<file path="config.mk">
export PLATFORM = asap7
export DESIGN_NAME = uart_tx_fifo
export DESIGN_NICKNAME = d
export VERILOG_FILES = /design/src/rtl/uart_tx_fifo.sv
export SDC_FILE = /design/constraint.sdc
export NUM_CORES = 1
export LEC_CHECK = 0
export BUFFER_PORTS_ARGS = -buffer_cell BUFx4_ASAP7_75t_R
export CAP_MARGIN = 20
export CELL_PAD_IN_SITES_DETAIL_PLACEMENT = 0
export CELL_PAD_IN_SITES_GLOBAL_PLACEMENT = 1
export CORE_ASPECT_RATIO = 0.7
export CORE_UTILIZATION = 30
export CORNER = TC
export CTS_BUF_LIST = BUFx8_ASAP7_75t_R
export DETAILED_ROUTE_END_ITERATION = 6
export GPL_ROUTABILITY_DRIVEN = 0
export GPL_TIMING_DRIVEN = 0
export PLACE_DENSITY = 0.54
export SYNTH_ARGS = -nofsm -noshare
export SYNTH_HDL_FRONTEND = slang
export SYNTH_SLANG_ARGS = --single-unit
</file>
<file path="constraint.sdc">
# times in ps, capacitances in fF
create_clock -name i_clk -period 735 [get_ports i_clk]
set_input_delay 73.5 -clock i_clk [delete_from_list [all_inputs] [get_ports i_clk]]
set_output_delay 73.5 -clock i_clk [all_outputs]
set_load 3 [all_outputs]
</file>
<file path="src/rtl/uart_tx_fifo.sv">
// rtl/uart_tx_fifo.sv - drains the TX FIFO and serializes each entry as an 8N1 UART frame

module uart_tx_fifo #(
    parameter int DATA_WIDTH   = 8,
    parameter int CLKS_PER_BIT = 868,
    parameter int STOP_BITS    = 1
) (
    input  logic                  i_clk,
    input  logic                  i_rst,
    input  logic                  i_enable,
    input  logic [DATA_WIDTH-1:0] i_fifo_data,
    input  logic                  i_fifo_empty,
    output logic                  o_fifo_read_en,
    output logic                  o_tx,
    output logic                  o_busy,
    output logic                  o_done
);

    localparam int CNT_W = (CLKS_PER_BIT > 1) ? $clog2(CLKS_PER_BIT) : 1;

    typedef enum logic [2:0] {
        S_IDLE,
        S_REQ,
        S_WAIT,
        S_START,
        S_DATA,
        S_STOP
    } state_t;

    state_t             state;
    state_t             state_nxt;
    logic [CNT_W-1:0]   baud_cnt;
    logic [CNT_W-1:0]   baud_cnt_nxt;
    logic [2:0]         bit_idx;
    logic [2:0]         bit_idx_nxt;
    logic [7:0]         shift_reg;
    logic [7:0]         shift_reg_nxt;
    logic               tx_nxt;
    logic               read_en_nxt;
    logic               done_nxt;
    logic               bit_end;

    // Only the low byte is sent; the rest of the FIFO word is deliberately dropped.
    logic               unused_fifo_bits;
    assign unused_fifo_bits = ^i_fifo_data;

    assign bit_end = (baud_cnt == CNT_W'(CLKS_PER_BIT - 1));

    always_ff @(posedge i_clk or posedge i_rst) begin
        if (i_rst) begin
            state          <= S_IDLE;
            baud_cnt       <= '0;
            bit_idx        <= '0;
            shift_reg      <= '0;
            o_tx           <= 1'b1;
            o_fifo_read_en <= 1'b0;
            o_busy         <= 1'b0;
            o_done         <= 1'b0;
        end else begin
            state          <= state_nxt;
            baud_cnt       <= baud_cnt_nxt;
            bit_idx        <= bit_idx_nxt;
            shift_reg      <= shift_reg_nxt;
            o_tx           <= tx_nxt;
            o_fifo_read_en <= read_en_nxt;
            o_busy         <= (state_nxt != S_IDLE);
            o_done         <= done_nxt;
        end
    end

    // i_enable is only looked at in IDLE; once popped, a byte is always sent.
    always_comb begin
        state_nxt = state;
        case (state)
            S_IDLE:  if (i_enable && !i_fifo_empty) state_nxt = S_REQ;
            S_REQ:   state_nxt = S_WAIT;
            S_WAIT:  state_nxt = S_START;
            S_START: if (bit_end) state_nxt = S_DATA;
            S_DATA:  if (bit_end && bit_idx == 3'd7) state_nxt = S_STOP;
            S_STOP:  if (bit_end && bit_idx == 3'(STOP_BITS - 1)) state_nxt = S_IDLE;
            default: state_nxt = S_IDLE;
        endcase
    end

    always_comb begin
        tx_nxt        = o_tx;
        read_en_nxt   = 1'b0;
        done_nxt      = 1'b0;
        bit_idx_nxt   = bit_idx;
        shift_reg_nxt = shift_reg;
        baud_cnt_nxt  = '0;
        if (state == S_START || state == S_DATA || state == S_STOP) begin
            baud_cnt_nxt = bit_end ? '0 : baud_cnt + CNT_W'(1);
        end
        case (state)
            S_IDLE: begin
                tx_nxt      = 1'b1;
                read_en_nxt = (state_nxt == S_REQ);
            end
            S_REQ: begin
                tx_nxt = 1'b1;
            end
            S_WAIT: begin
                shift_reg_nxt = i_fifo_data[7:0];
                bit_idx_nxt   = '0;
                tx_nxt        = 1'b0;
            end
            S_START: begin
                if (bit_end) tx_nxt = shift_reg[0];
            end
            S_DATA: begin
                if (bit_end) begin
                    if (bit_idx == 3'd7) begin
                        bit_idx_nxt = '0;
                        tx_nxt      = 1'b1;
                    end else begin
                        bit_idx_nxt   = bit_idx + 3'd1;
                        shift_reg_nxt = {1'b0, shift_reg[7:1]};
                        tx_nxt        = shift_reg[1];
                    end
                end
            end
            S_STOP: begin
                tx_nxt = 1'b1;
                // bit_idx is reused to count stop bits.
                if (bit_end) begin
                    if (bit_idx == 3'(STOP_BITS - 1)) begin
                        bit_idx_nxt = '0;
                        done_nxt    = 1'b1;
                    end else begin
                        bit_idx_nxt = bit_idx + 3'd1;
                    end
                end
            end
            default: tx_nxt = 1'b1;
        endcase
    end

endmodule
</file>
<file path="asap7_excerpts/config.mk">
# From asap7/config.mk (excerpt)
# A value set with ?= is a default, which the design's own settings replace.
export DONT_USE_CELLS          = *x1p*_ASAP7* *xp*_ASAP7*
export DONT_USE_CELLS          += SDF* ICG*
export MIN_ROUTING_LAYER       ?= M2
export MIN_CLK_ROUTING_LAYER   ?= M4
export MAX_ROUTING_LAYER       ?= M7
</file>
<file path="asap7_excerpts/tech.lef">
# From asap7/lef/asap7_tech_1x_201209.lef (excerpt)
LAYER M1
  TYPE ROUTING ;
  DIRECTION VERTICAL ;
  PITCH 0.036 ;
  WIDTH 0.018 ;
END M1
LAYER M2
  TYPE ROUTING ;
  DIRECTION HORIZONTAL ;
  WIDTH 0.018 ;
  PITCH 0.045 0.036 ;
END M2
LAYER M3
  TYPE ROUTING ;
  DIRECTION VERTICAL ;
  PITCH 0.036 ;
  WIDTH 0.018 ;
END M3
LAYER M4
  TYPE ROUTING ;
  DIRECTION HORIZONTAL ;
  PITCH 0.048 ;
  WIDTH 0.024 ;
END M4
LAYER M5
  TYPE ROUTING ;
  DIRECTION VERTICAL ;
  PITCH 0.048 ;
  WIDTH 0.024 ;
END M5
LAYER M6
  TYPE ROUTING ;
  DIRECTION HORIZONTAL ;
  PITCH 0.064 ;
  WIDTH 0.032 ;
END M6
LAYER M7
  TYPE ROUTING ;
  DIRECTION VERTICAL ;
  PITCH 0.064 ;
  WIDTH 0.032 ;
  TYPE ROUTING ;
  DIRECTION VERTICAL ;
END M7
# From asap7/lef/asap7sc7p5t_28_R_1x_220121a.lef (excerpt)
SITE asap7sc7p5t
  CLASS CORE ;
  SIZE 0.054 BY 0.270 ;
END asap7sc7p5t
</file>
<file path="asap7_excerpts/setRC.tcl">
# From asap7/setRC.tcl (excerpt)
# Resistance in kohm and capacitance in fF, per um of wire. Final timing uses extracted values instead.
set_layer_rc -layer M2 -resistance 4.62311E-02 -capacitance 1.84542E-01
set_layer_rc -layer M3 -resistance 3.63251E-02 -capacitance 1.53955E-01
set_layer_rc -layer M4 -resistance 2.03083E-02 -capacitance 1.89434E-01
set_layer_rc -layer M5 -resistance 1.93005E-02 -capacitance 1.71593E-01
set_layer_rc -layer M6 -resistance 1.18619E-02 -capacitance 1.76146E-01
set_layer_rc -layer M7 -resistance 1.25311E-02 -capacitance 1.47030E-01
set_wire_rc -signal -resistance 3.23151E-02 -capacitance 1.73323E-01
set_wire_rc -clock -resistance 5.13971E-02 -capacitance 1.44549E-01
</file>
<file path="asap7_excerpts/cells.lib">
/* Parts of the Liberty data used for synthesis and timing (excerpt, values as in the source). It
   holds, for a selection of cell families, the type with the most instances after synthesis (run
   1). Some cells of the worst setup path after layout (run 1) are included. Delay tables are given
   for some arcs of that path, cut to the rows and columns near its slews and loads. Where several
   tables fit an arc's edges, the slowest sets its delay; tables that set no delay on this path are
   left out. Further tables are examples, with their first few index points only. All files have the
   units and conditions of the first. Everything else is left out. */
/* asap7/lib/NLDM/asap7sc7p5t_INVBUF_RVT_TT_nldm_220122.lib.gz */
library (asap7sc7p5t_INVBUF_RVT_TT_nldm_211120) {
  delay_model : table_lookup;
  capacitive_load_unit (1,ff);
  leakage_power_unit : "1pW";
  time_unit : "1ps";
  voltage_unit : "1V";
  nom_temperature : 25;
  nom_voltage : 0.7;
  operating_conditions (PVT_0P7V_25C) {
    process : 1;
    temperature : 25;
    voltage : 0.7;
  }
  cell (INVx1_ASAP7_75t_R) {
    area : 0.04374;
    leakage_power () {
      value : 51.1588;
    }
    pin (Y) {
      direction : output;
      function : "!A";
    }
    pin (A) {
      direction : input;
      capacitance : 0.619928;
    }
  }
}
/* asap7/lib/NLDM/asap7sc7p5t_OA_RVT_TT_nldm_211120.lib.gz */
library (asap7sc7p5t_OA_RVT_TT_nldm_211120) {
  power_lut_template (power_template_7x7_x1) {
    variable_1 : input_transition_time;
    variable_2 : total_output_net_capacitance;
  }
  cell (OA31x2_ASAP7_75t_R) {
    area : 0.2187;
    leakage_power () {
      value : 191.122;
    }
    pin (Y) {
      direction : output;
      function : "(A1 * B1) + (A2 * B1) + (A3 * B1)";
      internal_power () {
        related_pin : "B1";
        when : "(!A1 * !A2 * A3)";
        rise_power (power_template_7x7_x1) {
          index_1 ("5, 10");
          index_2 ("1.44, 2.88, 5.76");
          values ( \
            "0.171926, 0.178345, 0.186453", \
            "0.169517, 0.176106, 0.184157" \
          );
        }
      }
    }
    pin (A1) {
      direction : input;
      capacitance : 0.881756;
    }
    pin (A2) {
      direction : input;
      capacitance : 0.886317;
    }
    pin (A3) {
      direction : input;
      capacitance : 1.06364;
    }
    pin (B1) {
      direction : input;
      capacitance : 0.5018;
    }
  }
}
/* asap7/lib/NLDM/asap7sc7p5t_SEQ_RVT_TT_nldm_220123.lib */
library (asap7sc7p5t_SEQ_RVT_TT_nldm_220123) {
  lu_table_template (delay_template_7x7) {
    variable_1 : input_net_transition;
    variable_2 : total_output_net_capacitance;
  }
  power_lut_template (passive_power_template_7x1) {
    variable_1 : input_transition_time;
  }
  cell (DFFASRHQNx1_ASAP7_75t_R) {
    area : 0.37908;
    leakage_power () {
      value : 288.555;
    }
    pin (QN) {
      direction : output;
      function : "IQN";
      timing () {
        related_pin : "CLK";
        timing_sense : non_unate;
        timing_type : rising_edge;
        cell_fall (delay_template_7x7) {
          index_1 ("10, 20");
          index_2 ("2.88, 5.76");
          values ( \
            "68.9454, 82.3745", \
            "72.3062, 85.7377" \
          );
        }
      }
    }
    pin (CLK) {
      direction : input;
      capacitance : 0.462899;
      internal_power () {
        when : "(!D * !RESETN * !SETN * !QN)";
        rise_power (passive_power_template_7x1) {
          index_1 ("5, 10");
          values ( \
            "0.267014, 0.264108" \
          );
        }
      }
    }
    pin (D) {
      direction : input;
      capacitance : 0.561679;
    }
    pin (RESETN) {
      direction : input;
      capacitance : 0.73979;
    }
    pin (SETN) {
      direction : input;
      capacitance : 1.07945;
    }
    ff (IQN,IQNN) {
      clear : "!SETN";
      clocked_on : "CLK";
      next_state : "!D";
      preset : "!RESETN";
    }
  }
}
/* asap7/lib/NLDM/asap7sc7p5t_SIMPLE_RVT_TT_nldm_211120.lib.gz */
library (asap7sc7p5t_SIMPLE_RVT_TT_nldm_211120) {
  lu_table_template (delay_template_7x7_x1) {
    variable_1 : input_net_transition;
    variable_2 : total_output_net_capacitance;
  }
  cell (AND2x2_ASAP7_75t_R) {
    area : 0.08748;
    pin (Y) {
      direction : output;
      function : "(A * B)";
      timing () {
        related_pin : "B";
        timing_sense : positive_unate;
        timing_type : combinational;
        cell_rise (delay_template_7x7_x1) {
          index_1 ("5, 10, 20");
          index_2 ("1.44, 2.88");
          values ( \
            "19.3874, 22.9997", \
            "21.042, 24.6474", \
            "24.0901, 27.6689" \
          );
        }
      }
    }
    pin (A) {
      direction : input;
      capacitance : 0.483326;
    }
    pin (B) {
      direction : input;
      capacitance : 0.526322;
    }
  }
  cell (OR3x1_ASAP7_75t_R) {
    area : 0.08748;
    leakage_power () {
      value : 98.7865;
    }
    pin (Y) {
      direction : output;
      function : "(A) + (B) + (C)";
    }
    pin (A) {
      direction : input;
      capacitance : 0.591509;
    }
    pin (B) {
      direction : input;
      capacitance : 0.553062;
    }
    pin (C) {
      direction : input;
      capacitance : 0.553348;
    }
  }
  cell (OR5x1_ASAP7_75t_R) {
    area : 0.11664;
    pin (Y) {
      direction : output;
      function : "(A) + (B) + (C) + (D) + (E)";
      timing () {
        related_pin : "E";
        timing_sense : positive_unate;
        timing_type : combinational;
        cell_fall (delay_template_7x7_x1) {
          index_1 ("20, 40");
          index_2 ("1.44, 2.88");
          values ( \
            "52.9409, 60.2208", \
            "56.1852, 63.4548" \
          );
        }
      }
    }
    pin (A) {
      direction : input;
      capacitance : 0.516661;
    }
    pin (B) {
      direction : input;
      capacitance : 0.469667;
    }
    pin (C) {
      direction : input;
      capacitance : 0.468006;
    }
    pin (D) {
      direction : input;
      capacitance : 0.468636;
    }
    pin (E) {
      direction : input;
      capacitance : 0.505944;
    }
  }
  cell (OR5x2_ASAP7_75t_R) {
    area : 0.13122;
    pin (Y) {
      direction : output;
      function : "(A) + (B) + (C) + (D) + (E)";
      timing () {
        related_pin : "C";
        timing_sense : positive_unate;
        timing_type : combinational;
        cell_fall (delay_template_7x7_x1) {
          index_1 ("40, 80, 160");
          index_2 ("2.88, 5.76, 11.52");
          values ( \
            "65.476, 73.6096, 86.5633", \
            "72.6441, 80.8973, 93.8941", \
            "83.9434, 92.4244, 105.734" \
          );
        }
      }
    }
    pin (A) {
      direction : input;
      capacitance : 0.517105;
    }
    pin (B) {
      direction : input;
      capacitance : 0.469478;
    }
    pin (C) {
      direction : input;
      capacitance : 0.467634;
    }
    pin (D) {
      direction : input;
      capacitance : 0.469152;
    }
    pin (E) {
      direction : input;
      capacitance : 0.506193;
    }
  }
  cell (XOR2x2_ASAP7_75t_R) {
    area : 0.16038;
    pin (Y) {
      direction : output;
      function : "(A * !B) + (!A * B)";
      timing () {
        related_pin : "B";
        timing_sense : negative_unate;
        timing_type : combinational;
        when : "A";
        cell_rise (delay_template_7x7_x1) {
          index_1 ("10, 20, 40, 80");
          index_2 ("1.44, 2.88, 5.76");
          values ( \
            "34.2749, 38.0655, 44.5554", \
            "37.7394, 41.5295, 48.0387", \
            "43.6157, 47.4716, 53.9766", \
            "52.0016, 55.7896, 62.2897" \
          );
        }
      }
    }
    pin (A) {
      direction : input;
      capacitance : 0.920837;
    }
    pin (B) {
      direction : input;
      capacitance : 0.972031;
    }
  }
}
</file>
Word level (Yosys, flattened, before mapping)
Cells that the tools add are included.
Storage, ports and cells
  register bits after elaboration: 28
  latch bits: 0
  memory bits (writable): 0
  bits in read-only memories: 0
  output and inout port bits: 4
  word-level logic and storage cells: 59
  memories kept: 0
Cells by class
  add/sub/neg operators: 2
  multiply operators: 0
  div/mod/pow operators: 0
  magnitude comparators: 0
  equal/unequal tests: 12
  shift-type cells: 0
  muxes and demuxes: 23
  bitwise logic cells: 0
  reduce and logical (&&, ||, !) cells: 14
Operator list (number)
  two-way mux 3 bit: 8
  two-way mux 10 bit: 2
  case mux 3 bit (6 select lines): 1
  two-way mux 8 bit: 2
  case mux 8 bit (2 select lines): 1
  adder 10 x 1 -> 10 bit, second input constant: 1
  equality test 10 bit, second input constant: 1
  equality test 3 bit, second input constant: 3
  case mux 3 bit (3 select lines): 1
  != test 2 bit, second input constant: 4
  two-way mux 1 bit: 7
  equality test 3 x 1 -> 1 bit, second input constant: 2
  equality test 3 x 2 -> 1 bit, second input constant: 2
  logical NOT 3 bit: 2
  AND reduction 3 bit: 2
  nonzero test 3 bit: 2
  adder 3 x 1 -> 3 bit, second input constant: 1
  logical AND 1 bit: 3
  case mux 1 bit (3 select lines): 1
  logical OR 1 bit: 2
  AND reduction 2 bit: 1
  nonzero test 2 bit: 1
  logical NOT 1 bit: 1

Longest topological paths before layout
Gate-level depths: netlist (run 1).
  depth after elaboration: 6
  mapped depth: 6
  gate-level depth less buffers: 4

Worst setup path after synthesis (run 1)
OpenSTA, ideal clock, no wires.
  path type: flip-flop to flip-flop
  from: register baud_cnt[0]
  to: register baud_cnt[9]
  arrival time: 246.8 ps
  required time: 716.2 ps
  setup slack: 469.4 ps
  stages on the path, launching flop included: 5
  cells stage by stage: DFFASRHQNx1 > OR5x2 > OR5x1 > XOR2x2 > AND2x2
On the way
  word-level cells in the longest chain between the ends: 3
  elaborated cells on any way between the ends: 4
RTL lines
  from (decl): RTL line 32  | logic [CNT_W-1:0] baud_cnt;
  from (signal assigned): RTL line 61  | baud_cnt <= baud_cnt_nxt;
  adder 10 x 1 -> 10 bit or equality test 10 bit (tied branches): RTL line 93, 47
  two-way mux 10 bit (*): RTL line 93  | baud_cnt_nxt = bit_end ? '0 : baud_cnt + CNT_W'(1);
  two-way mux 10 bit (*): RTL line 92  | if (state == S_START || state == S_DATA || state == S_STOP) begin
  named net baud_cnt_nxt[9]: RTL line 33  | logic [CNT_W-1:0] baud_cnt_nxt;
Mark *: on every way through the listed nets, which the timed path passes. The rest lies on a longest branch.
A chain may end at the register's enable or synchronous reset.

Worst setup path in the final report (run 1)
  from: register baud_cnt[1]
  to: register baud_cnt[9]
The elaborated chain is that of the path after synthesis.

Use of the excerpt's cells after synthesis (run 1)
Cells by type
  DFFASRHQNx1: number 28, area of all instances 10.614 um^2
  INVx1: number 25, area of all instances 1.094 um^2
  OA31x2: number 16, area of all instances 3.499 um^2
  OR3x1: number 14, area of all instances 1.225 um^2
  AND2x2: number 10, area of all instances 0.875 um^2
  OR5x1: number 4, area of all instances 0.467 um^2
  XOR2x2: number 3, area of all instances 0.481 um^2
  OR5x2: number 1, area of all instances 0.131 um^2
  types not in the excerpt (29): number 85, area of all instances 9.900 um^2
  all cells: number 186, area of all instances 28.285 um^2

Slew, load and delay along the final worst setup path (run 1)
Loads are pin plus wire capacitance. Wire resistance can move a delay away from a plain table lookup.
Start of the path
  path type: flip-flop to flip-flop
  clock arrival at the launching flip-flop: 46.6 ps
Arc by arc
  DFFASRHQNx1: pins CLK to QN, transitions rise to fall, input wire delay 0.0 ps, input transition 19.1 ps, fanout 5, load 4.63 fF, arc delay 79.8 ps, output arrival 126.3 ps
  OR5x2: pins C to Y, transitions fall to fall, input wire delay 0.7 ps, input transition 52.4 ps, fanout 5, load 4.26 fF, arc delay 71.3 ps, output arrival 198.3 ps
  OR5x1: pins E to Y, transitions fall to fall, input wire delay 0.7 ps, input transition 32.3 ps, fanout 2, load 1.78 fF, arc delay 56.6 ps, output arrival 255.7 ps
  XOR2x2: pins B to Y, transitions fall to rise, input wire delay 0.2 ps, input transition 24.7 ps, fanout 1, load 0.54 fF, arc delay 36.7 ps, output arrival 292.6 ps
  AND2x2: pins B to Y, transitions rise to rise, input wire delay 0.0 ps, input transition 9.3 ps, fanout 1, load 0.79 fF, arc delay 19.2 ps, output arrival 311.8 ps
End of the path
  arrival time: 311.9 ps
  required time: 766.8 ps
  setup slack: 454.9 ps

==> parameters.txt, run 1 <==
Parameter                              Value

Outcome
  Result of the run    finished, final reports clean

Drt
  Wire length per cell after detailed routing    2.08 microns
  Residual DRC count    0
  WL M4    37 microns
  Length of the first detailed-routing pass in iterations    3
  Wire length reported by the detailed router    600 microns
  Total M3 wirelength after detailed routing    236 microns
  Number of DRC markers after the initial detailed-route iteration    27
  Post-route M2 wirelength    314 microns
  Via-to-Cell Ratio    6.89
  Final antenna-violating net count    0
  Total number of vias    1,991

Timing
  Setup skew after layout    3.09 ps
  RSZ-0062 raised after global routing    false
  Time the final worst path needs with I/O delays and setup    280 ps
  Final max-slew violation count    0
  Post-route setup TNS    0 ps
  Slew headroom    19.4%
  Max Fclk    3570 MHz
  Worst hold margin    60.5 ps
  Transition time of the tightest slew-check pin    258 ps
  Setup violators final    0
  Final clock period utilization by the worst path    38.1%
  Final worst setup slack    455 ps
  Count of final hold-check violations    0

Synth
  Syn_area_per_cell    0.152 sq um
  Post-synth cell types    37
  Part of the Yosys area used for sequential elements    37.5%
  Number of synthesized register bits    28
  Netlist area before placement    28.3 sq um
  Largest cells by area after synthesis    DFFASRHQNx1, OA31x2, AOI221x1
  Async set or reset register ratio after synthesis    100%
  YS warnings    1
  Leading area contributor after synthesis    DFFASRHQNx1
  Top-area cell type share of the netlist area    37.5%
  Main flop type after synthesis    DFFASRHQNx1
  Synthesized instance count    186

Floorplanning
  Number of placement rows    29
  Die height    10.1 microns
  DIE AREA    138 sq um
  Number of placed I/O pins    16
  Die extent in x    13.6 microns
  Starting utilization of the core area    31.3%
  Area inside the core boundary    90.5 sq um

Worst setup path
  Data arrival time of the critical path    312 ps
  Largest fanout of any net on the critical path    5
  Sort of element at the start of the critical path    register
  Required time of the worst setup path    767 ps
  Worst Setup Path Type    reg2reg
  Count of cells along the worst register-to-register path    4
  Crit end category    register

Finish
  Commonest non-fill, non-tap cells in the layout    DFFASRHQNx1, TIEHIx1, INVx1
  Fraction of layout cells with a size suffix above 1    35.9%
  Number of inserted diodes    0
  Count of nets after finishing    245
  Finished layout cell area    33.2 sq um
  Area Overhead vs Synth    17.4%
  Max reg flops    10
  Layout Utilization    36.7%
  Non-filler instance count after layout    289

Power
  Total power divided by cell area    3910 nW/um^2
  Leakage power summed over all cells    23.3 nW
  Sum of internal, switching and leakage power    0.130 mW
  Worst IR drop on VDD    0.000749 V

CTS
  Clock buffers created by TritonCTS    3
  Clock latency reported for the late side of the worst-skew pair    48 ps
  Clock-pin transition on the worst setup and hold timing paths    19 ps
  Clock net sink count    28
  H-tree level count    1
  Cell at the root of the clock tree    BUFx8
  Post-CTS Setup Inserts    0
  Resized Gates After CTS    0
  CTS tree    built
  Longest Clk Path Bufs    2
  Hold-fix buffers at CTS    0

GRT
  Number of global-route vias before repair    1,703
  Largest net degree at the start of global routing    29
  First-pass GRT wire length    921 microns
  Remaining Overflow, GRT    0
  Global routing usage summed across all routing layers    5.49%

Min path
  Cell depth of the worst min-delay path    2
  Hold WC Path Type    in2reg

Flow run
  Max-cap violation count    0

Placed design
  Final HPWL DP    431 microns
  Total placed cells including tap cells    286
  Pre-CTS worst setup slack    458 ps
  Number of I/O port buffers    15
  Placed cell area    32.7 sq um
==> cell type report <==
class / count / area (sq um)
fillers: 453 / 57.3
well taps: 58 / 1.69
clock buffers: 3 / 0.525
repair buffers: 15 / 1.53
inverters: 26 / 1.15
flip-flops and latches: 28 / 10.6
plain buffers: 13 / 1.15
tie cells: 28 / 1.22
multi-input cells: 118 / 15.3
==> synth_stat cells (6+ instances only) <==
cell type,number
DFFASRHQNx1,28
INVx1,25
OA31x2,16
OR3x1,14
AND2x2,10
OA211x2,10
AND3x1,7
AOI221x1,7
BUFx2,7
OAI21x1,6
OR4x1,6
==> final timing paths <==
check	endpoint	startpoint	slack, ps
max	baud_cnt[9]	baud_cnt[1]	455
min	o_fifo_read_en	i_enable	61
max reg2reg	baud_cnt[9]	baud_cnt[1]	455
min reg2reg	shift_reg[2]	shift_reg[2]	70
max in group asynchronous	o_tx	i_rst	544
min in group asynchronous	o_busy	i_rst	97
==> cell families after synthesis <==
| family | after synthesis | synth area share, % |
|---|---|---|
| other | 1 | 0.155 |
| xor gates and xnor gates | 4 | 2.27 |
| DFF | 28 | 37.5 |
| and+or+nand+nor | 62 | 21.8 |
| buffers and inverters | 39 | 8.14 |
| AOI/OAI and AO/OA | 52 | 30.2 |
==> metal layers <==
metal | global-route usage (%) | up-vias | share of wire (%)
M1 | - | 748 | -
M2 | 15.9 | 1157 | 52
M3 | 8.47 | 76 | 39
M4 | 1.27 | 10 | 6.2
M5 | 1.32 | 0 | 2.0
M6 | 0 | 0 | 0
M7 | 0 | - | 0
==> worst max-delay path: stages (launching register included) <==
cell and delay (ps):
DFFASRHQNx1 80, OR5x2 71, OR5x1 57, XOR2x2 37, AND2x2 19
==> power by group <==
part / total, mW / leakage [nW] / internal (mW) / switching, mW
clock: 0.0281 / 0.716 / 0.0141 / 0.0140
sequential: 0.0635 / 4.85 / 0.0508 / 0.0127
combinational: 0.0384 / 17.7 / 0.0236 / 0.0147
No activity file was read; power rests on OpenSTA's default activity.
==> run 2, diff against run 1 <==
clock period = 269 ps   (was 735 ps; I/O delays follow)
==> parameters.txt, run 2 (synthesis results as in run 1) <==
Parameter                              Value

Min path
  Start point of the worst hold path    i_enable (unchanged)
  Endpoint of the worst hold-timing path    o_fifo_read_en (unchanged)
  Hold WC Path Type    in2reg (unchanged)
  Cell depth of the worst min-delay path    2 (unchanged)

Floorplanning
  DIE AREA    138 sq um (unchanged)
  Number of placed I/O pins    16 (unchanged)
  Starting utilization of the core area    31.3% (unchanged)
  Die height    10.1 microns (unchanged)
  Number of placement rows    29 (unchanged)
  Area inside the core boundary    90.5 sq um (unchanged)
  Die extent in x    13.6 microns (unchanged)

Worst setup path
  Data arrival time of the critical path    307 ps (was 312 ps)
  Buffers plus inverters on the worst setup path    1 (was 0)
  CP top delay family    simple AND/OR/NAND/NOR gates (unchanged)
  Worst Setup Path Type    reg2reg (unchanged)
  Reg2reg setup slack    6 ps (was 455 ps)
  Crit path largest cell delay    71 ps (was 80 ps)
  Crit end category    register (unchanged)
  Cell occurring most often along the worst timing path    OR4x1
  Required time of the worst setup path    313 ps (was 767 ps)
  Critical path's slowest cell    DFFASRHQNx1 (unchanged)
  Largest fanout of any net on the critical path    10 (was 5)
  Critical register-to-register path startpoint    baud_cnt[1] (unchanged)
  Count of cells along the worst register-to-register path    5 (was 4)
  Worst reg2reg path endpoint    state[1] (was baud_cnt[9])
  Ordered list of cells on the worst path    OR4x1 > OR3x2 > BUFx6f > OR4x1 > AND2x2 (was OR5x2 > OR5x1 > XOR2x2 > AND2x2)
  Sort of element at the start of the critical path    register (unchanged)

CTS
  Clock net sink count    28 (unchanged)
  H-tree level count    1 (unchanged)
  CTS tree    built (unchanged)
  Clock-pin transition on the worst setup and hold timing paths    19 ps (about the same)
  Clock latency reported for the late side of the worst-skew pair    48 ps (about the same)
  Clock buffers created by TritonCTS    3 (unchanged)
  Cell at the root of the clock tree    BUFx8 (unchanged)
  Longest Clk Path Bufs    2 (unchanged)

Placed design
  Number of I/O port buffers    15 (unchanged)
  Placed cell area    32.7 sq um (unchanged)
  Final HPWL DP    431 microns (unchanged)

Drt
  Residual DRC count    0 (unchanged)
  Wire length reported by the detailed router    608 microns (was 600 microns)
  Final antenna-violating net count    0 (unchanged)
  Wire length per cell after detailed routing    2.05 microns (was 2.08 microns)
  Via-to-Cell Ratio    6.80 (was 6.89)
  Number of DRC markers after the initial detailed-route iteration    53 (was 27)
  Length of the first detailed-routing pass in iterations    2 (was 3)
  Total number of vias    2,021 (was 1,991)

Power
  Leakage power summed over all cells    24.4 nW (was 23.3 nW)
  Worst IR drop on VDD    0.00206 V (was 0.000749 V)
  Sum of internal, switching and leakage power    0.377 mW (was 0.130 mW)
  Total power divided by cell area    11,100 nW/um^2 (was 3910 nW/um^2)

GRT
  Largest net degree at the start of global routing    29 (unchanged)
  Global routing usage summed across all routing layers    5.57% (was 5.49%)
  Remaining Overflow, GRT    0 (unchanged)
  First-pass GRT wire length    933 microns (was 921 microns)
  Number of global-route vias before repair    1,722 (was 1,703)

Timing
  Setup skew after layout    3.26 ps (was 3.09 ps)
  Time the final worst path needs with I/O delays and setup    263 ps (was 280 ps)
  Final clock period utilization by the worst path    97.7% (was 38.1%)
  RSZ-0062 raised after global routing    false (unchanged)
  Count of final hold-check violations    0 (unchanged)
  Slew headroom    20.1% (was 19.4%)
  Transition time of the tightest slew-check pin    256 ps (was 258 ps)
  Final max-slew violation count    0 (unchanged)
  Max Fclk    3800 MHz (was 3570 MHz)
  Setup violators final    0 (unchanged)

Finish
  Number of inserted diodes    0 (unchanged)
  Fraction of layout cells with a size suffix above 1    38.9% (was 35.9%)
  Finished layout cell area    34.1 sq um (was 33.2 sq um)
  Fillers    458 (was 453)
  Max reg flops    10 (unchanged)
  Count of nets after finishing    253 (was 245)
  Area Overhead vs Synth    20.5% (was 17.4%)
  Commonest non-fill, non-tap cells in the layout    DFFASRHQNx1, TIEHIx1, INVx1 (unchanged)

Outcome
  Result of the run    finished, final reports clean (unchanged)

Flow run
  Max-cap violation count    0 (unchanged)
==> run 2: changes by cell type in the layout (fill, tap and decap cells not counted), sizes merged <==
cell  before  now
BUF       31   39
==> run 2: worst max-delay path by stage <==
| stage | startpoint | to | depth (start not counted) |
|---|---|---|---|
| finish | baud_cnt[1] | state[1] | 5 |
| CTS | state[1] | o_busy | 6 |
| global placement | baud_cnt[2] | baud_cnt[9] | 4 |
| floorplan | baud_cnt[0] | baud_cnt[9] | 4 |
| detailed placement | baud_cnt[0] | baud_cnt[9] | 4 |
| global route | baud_cnt[1] | shift_reg[3] | 5 |
==> run 2: cell type report <==
| type | count | area (sq um) | share of cell area [%] |
|---|---|---|---|
| Buffer | 13 | 1.17 | 3.42 |
| Clock buffer | 3 | 0.525 | 1.54 |
| Inverter | 26 | 1.15 | 3.38 |
| Multi-Input combinational cell | 118 | 15.5 | 45.4 |
| Sequential cell | 28 | 10.6 | 31.2 |
| Tap cell | 58 | 1.69 | 4.96 |
| Tie cell | 28 | 1.22 | 3.59 |
| Timing Repair Buffer | 23 | 2.23 | 6.55 |
==> run 2: through the flow <==
step           hold slack [ps]  std cells  setup slack [ps]  setup TNS [ps]  util [%]
2_1_floorplan             39.4        213              3.41               0         -
3_3_place_gp              66.8        286             -8.83           -53.8      36.1
3_5_place_dp              66.9        286             -7.54           -40.1      36.1
4_1_cts                   13.5        294              1.81               0      37.2
5_1_grt                   13.0        297            0.0392               0      37.7
6_report                  14.1        297              6.07               0      37.7
==> run 2: power breakdown <==
group	internal [mW]	switching, mW
Combinational	0.0816	0.0546
Clock	0.0384	0.0379
Sequential	0.139	0.0253
Total	0.259	0.118
==> run 2: what timing repair did <==
| action | in CTS | in global routing |
|---|---|---|
| setup buffers | 5 | 3 |
| resized for setup | 1 | 2 |
| hold buffers | 0 | 0 |
| endpoints found under the setup margin | 13 | 10 |
| pin swaps | 2 | 1 |
==> run 2: routing by layer <==
| metal | vias to the layer above | wire length, microns | global-route usage (%) |
|---|---|---|---|
| M4 | 10 | 37 | 1.27 |
| M5 | 0 | 12 | 1.32 |
| M2 | 1166 | 315 | 16.2 |
| M7 | - | 0 | 0 |
| M3 | 82 | 242 | 8.59 |
| M1 | 763 | - | - |
| M6 | 0 | 0 | 0 |
==> run 2: worst register-to-register path, stage by stage (launching register included) <==
cell,delay (ps)
DFFASRHQNx1,71
OR4x1,50
OR3x2,49
BUFx6f,28
OR4x1,42
AND2x2,20
==> run 3, diff against run 2 <==
GPL_TIMING_DRIVEN = unset   (was 0)
clock period = 270 ps   (was 269 ps; I/O delays follow)
==> parameters.txt, run 3 (synthesis results as in run 1) <==
Parameter                              Value

Outcome
  Result of the run    finished, final reports clean (unchanged)

Floorplanning
  Number of placed I/O pins    16 (unchanged)
  Die height    10.1 microns (unchanged)
  Area inside the core boundary    90.5 sq um (unchanged)
  Die extent in x    13.6 microns (unchanged)
  DIE AREA    138 sq um (unchanged)
  Number of placement rows    29 (unchanged)
  Starting utilization of the core area    31.3% (unchanged)

GRT
  Number of global-route vias before repair    1,822 (was 1,722)
  Largest net degree at the start of global routing    18 (was 29)
  First-pass GRT wire length    962 microns (was 933 microns)
  Global routing usage summed across all routing layers    5.68% (was 5.57%)
  Remaining Overflow, GRT    0 (unchanged)

Drt
  Via-to-Cell Ratio    6.77 (was 6.80)
  Length of the first detailed-routing pass in iterations    3 (was 2)
  Wire length per cell after detailed routing    2.01 microns (was 2.05 microns)
  WL M4    41 microns (was 37 microns)
  Residual DRC count    0 (unchanged)
  Final antenna-violating net count    0 (unchanged)
  Wire length reported by the detailed router    615 microns (was 608 microns)
  Total number of vias    2,072 (was 2,021)
  Number of DRC markers after the initial detailed-route iteration    48 (was 53)
  Post-route M2 wirelength    321 microns (was 315 microns)
  Total M3 wirelength after detailed routing    243 microns (was 242 microns)

Worst setup path
  Count of cell instances traversed by the critical path    4 (was 5)
  Buffers plus inverters on the worst setup path    0 (was 1)
  Count of cells along the worst register-to-register path    4 (was 5)
  Worst Setup Path Type    reg2reg (unchanged)
  Worst reg2reg path endpoint    bit_idx[1] (was state[1])
  Critical path's slowest cell    DFFASRHQNx1 (unchanged)
  Crit path largest cell delay    71 ps (about the same)
  Largest fanout of any net on the critical path    8 (was 10)
  CP top delay family    simple AND/OR/NAND/NOR gates (unchanged)
  Required time of the worst setup path    314 ps (was 313 ps)
  Critical register-to-register path startpoint    baud_cnt[0] (was baud_cnt[1])
  Data arrival time of the critical path    308 ps (was 307 ps)
  Ordered list of cells on the worst path    OR4x1 > OR3x2 > OR5x1 > OA211x2 (was OR4x1 > OR3x2 > BUFx6f > OR4x1 > AND2x2)
  Reg2reg setup slack    6 ps (about the same)
  Crit end category    register (unchanged)
  Sort of element at the start of the critical path    register (unchanged)

CTS
  Clock-pin transition on the worst setup and hold timing paths    20 ps (was 19 ps)
  Clock buffers created by TritonCTS    3 (unchanged)
  H-tree level count    1 (unchanged)
  Cell at the root of the clock tree    BUFx8 (unchanged)
  Longest Clk Path Bufs    2 (unchanged)
  Clock latency reported for the late side of the worst-skew pair    48 ps (about the same)
  Hold-fix buffers at CTS    0 (unchanged)
  Clock net sink count    28 (unchanged)
  CTS tree    built (unchanged)

Timing
  Slew headroom    65.2% (was 20.1%)
  Time the final worst path needs with I/O delays and setup    264 ps (was 263 ps)
  Final clock period utilization by the worst path    97.8% (was 97.7%)
  Final worst setup slack    5.91 ps (was 6.07 ps)
  Count of final hold-check violations    0 (unchanged)
  Setup violators final    0 (unchanged)
  Transition time of the tightest slew-check pin    111 ps (was 256 ps)
  Setup skew after layout    2.69 ps (was 3.26 ps)
  Final max-slew violation count    0 (unchanged)
  Post-route setup TNS    0 ps (unchanged)
  Max Fclk    3790 MHz (was 3800 MHz)
  RSZ-0062 raised after global routing    false (unchanged)
  Worst hold margin    9.50 ps (was 14.1 ps)

Placed design
  Pre-CTS worst setup slack    2.40 ps (was -7.54 ps)
  Number of I/O port buffers    15 (unchanged)
  Final HPWL DP    461 microns (was 431 microns)

Finish
  Number of inserted diodes    0 (unchanged)
  Max reg flops    10 (unchanged)
  Commonest non-fill, non-tap cells in the layout    DFFASRHQNx1, TIEHIx1, BUFx3 (was DFFASRHQNx1, TIEHIx1, INVx1)
  Area Overhead vs Synth    23.6% (was 20.5%)
  Count of nets after finishing    261 (was 253)
  Fraction of layout cells with a size suffix above 1    40.3% (was 38.9%)

Min path
  Hold WC Path Type    in2async (was in2reg)

Power
  Total power divided by cell area    11,300 nW/um^2 (was 11,100 nW/um^2)
  Leakage power summed over all cells    26.4 nW (was 24.4 nW)
  Worst IR drop on VDD    0.00251 V (was 0.00206 V)

Flow run
  Max-cap violation count    0 (unchanged)
## run 3: worst max-delay path by stage
stage | slack, ps | to | startpoint
after floorplan | 4 | baud_cnt[9] | baud_cnt[0]
after global placement | 4 | baud_cnt[9] | baud_cnt[3]
after detailed placement | 2 | shift_reg[5] | baud_cnt[1]
after CTS | 2 | state[1] | baud_cnt[1]
after global routing | 1 | state[1] | baud_cnt[0]
final | 6 | bit_idx[1] | baud_cnt[0]
## run 3: power breakdown
part,switching (mW),internal [mW]
sequential,0.0263,0.138
combinational,0.0533,0.0864
clock,0.0396,0.0505
total,0.119,0.275
## run 3: routing by layer
metal | part of all wire, % | track usage (%)
M2 | 52 | 16.4
M3 | 40 | 8.78
M4 | 6.7 | 1.74
M5 | 1.5 | 1.07
M6 | 0 | 0
M7 | 0 | 0
## run 3: final cells by class
| cell class | count | area, sq um |
|---|---|---|
| tie cells | 28 | 1.22 |
| inverters | 26 | 1.15 |
| flip-flops and latches | 28 | 10.6 |
| multi-input cells | 118 | 15.3 |
| fillers | 449 | 55.5 |
| clock buffers | 4 | 0.700 |
| repair buffers | 44 | 4.24 |
| well taps | 58 | 1.69 |
## run 3: timing repair
| action | 4_1_cts | 5_1_grt |
|---|---|---|
| setup buffers | 0 | 2 |
| resized for setup | 0 | 2 |
| setup endpoints to repair | 0 | 6 |
| endpoints found under the hold margin | 0 | 0 |
## run 3: through the flow
| stage | std cells | power [mW] | utilization [%] | instance area (sq um) |
|---|---|---|---|---|
| final | 306 | 0.394 | 38.6 | 34.9 |
| after global routing | 306 | 0.408 | 38.6 | 34.9 |
| after CTS | 304 | 0.393 | 38.4 | 34.7 |
| after detailed placement | 300 | 0.303 | 37.6 | 34.0 |
| after global placement | 300 | 0.304 | 37.6 | 34.0 |
| after floorplan | 213 | 0.260 | - | 29.5 |
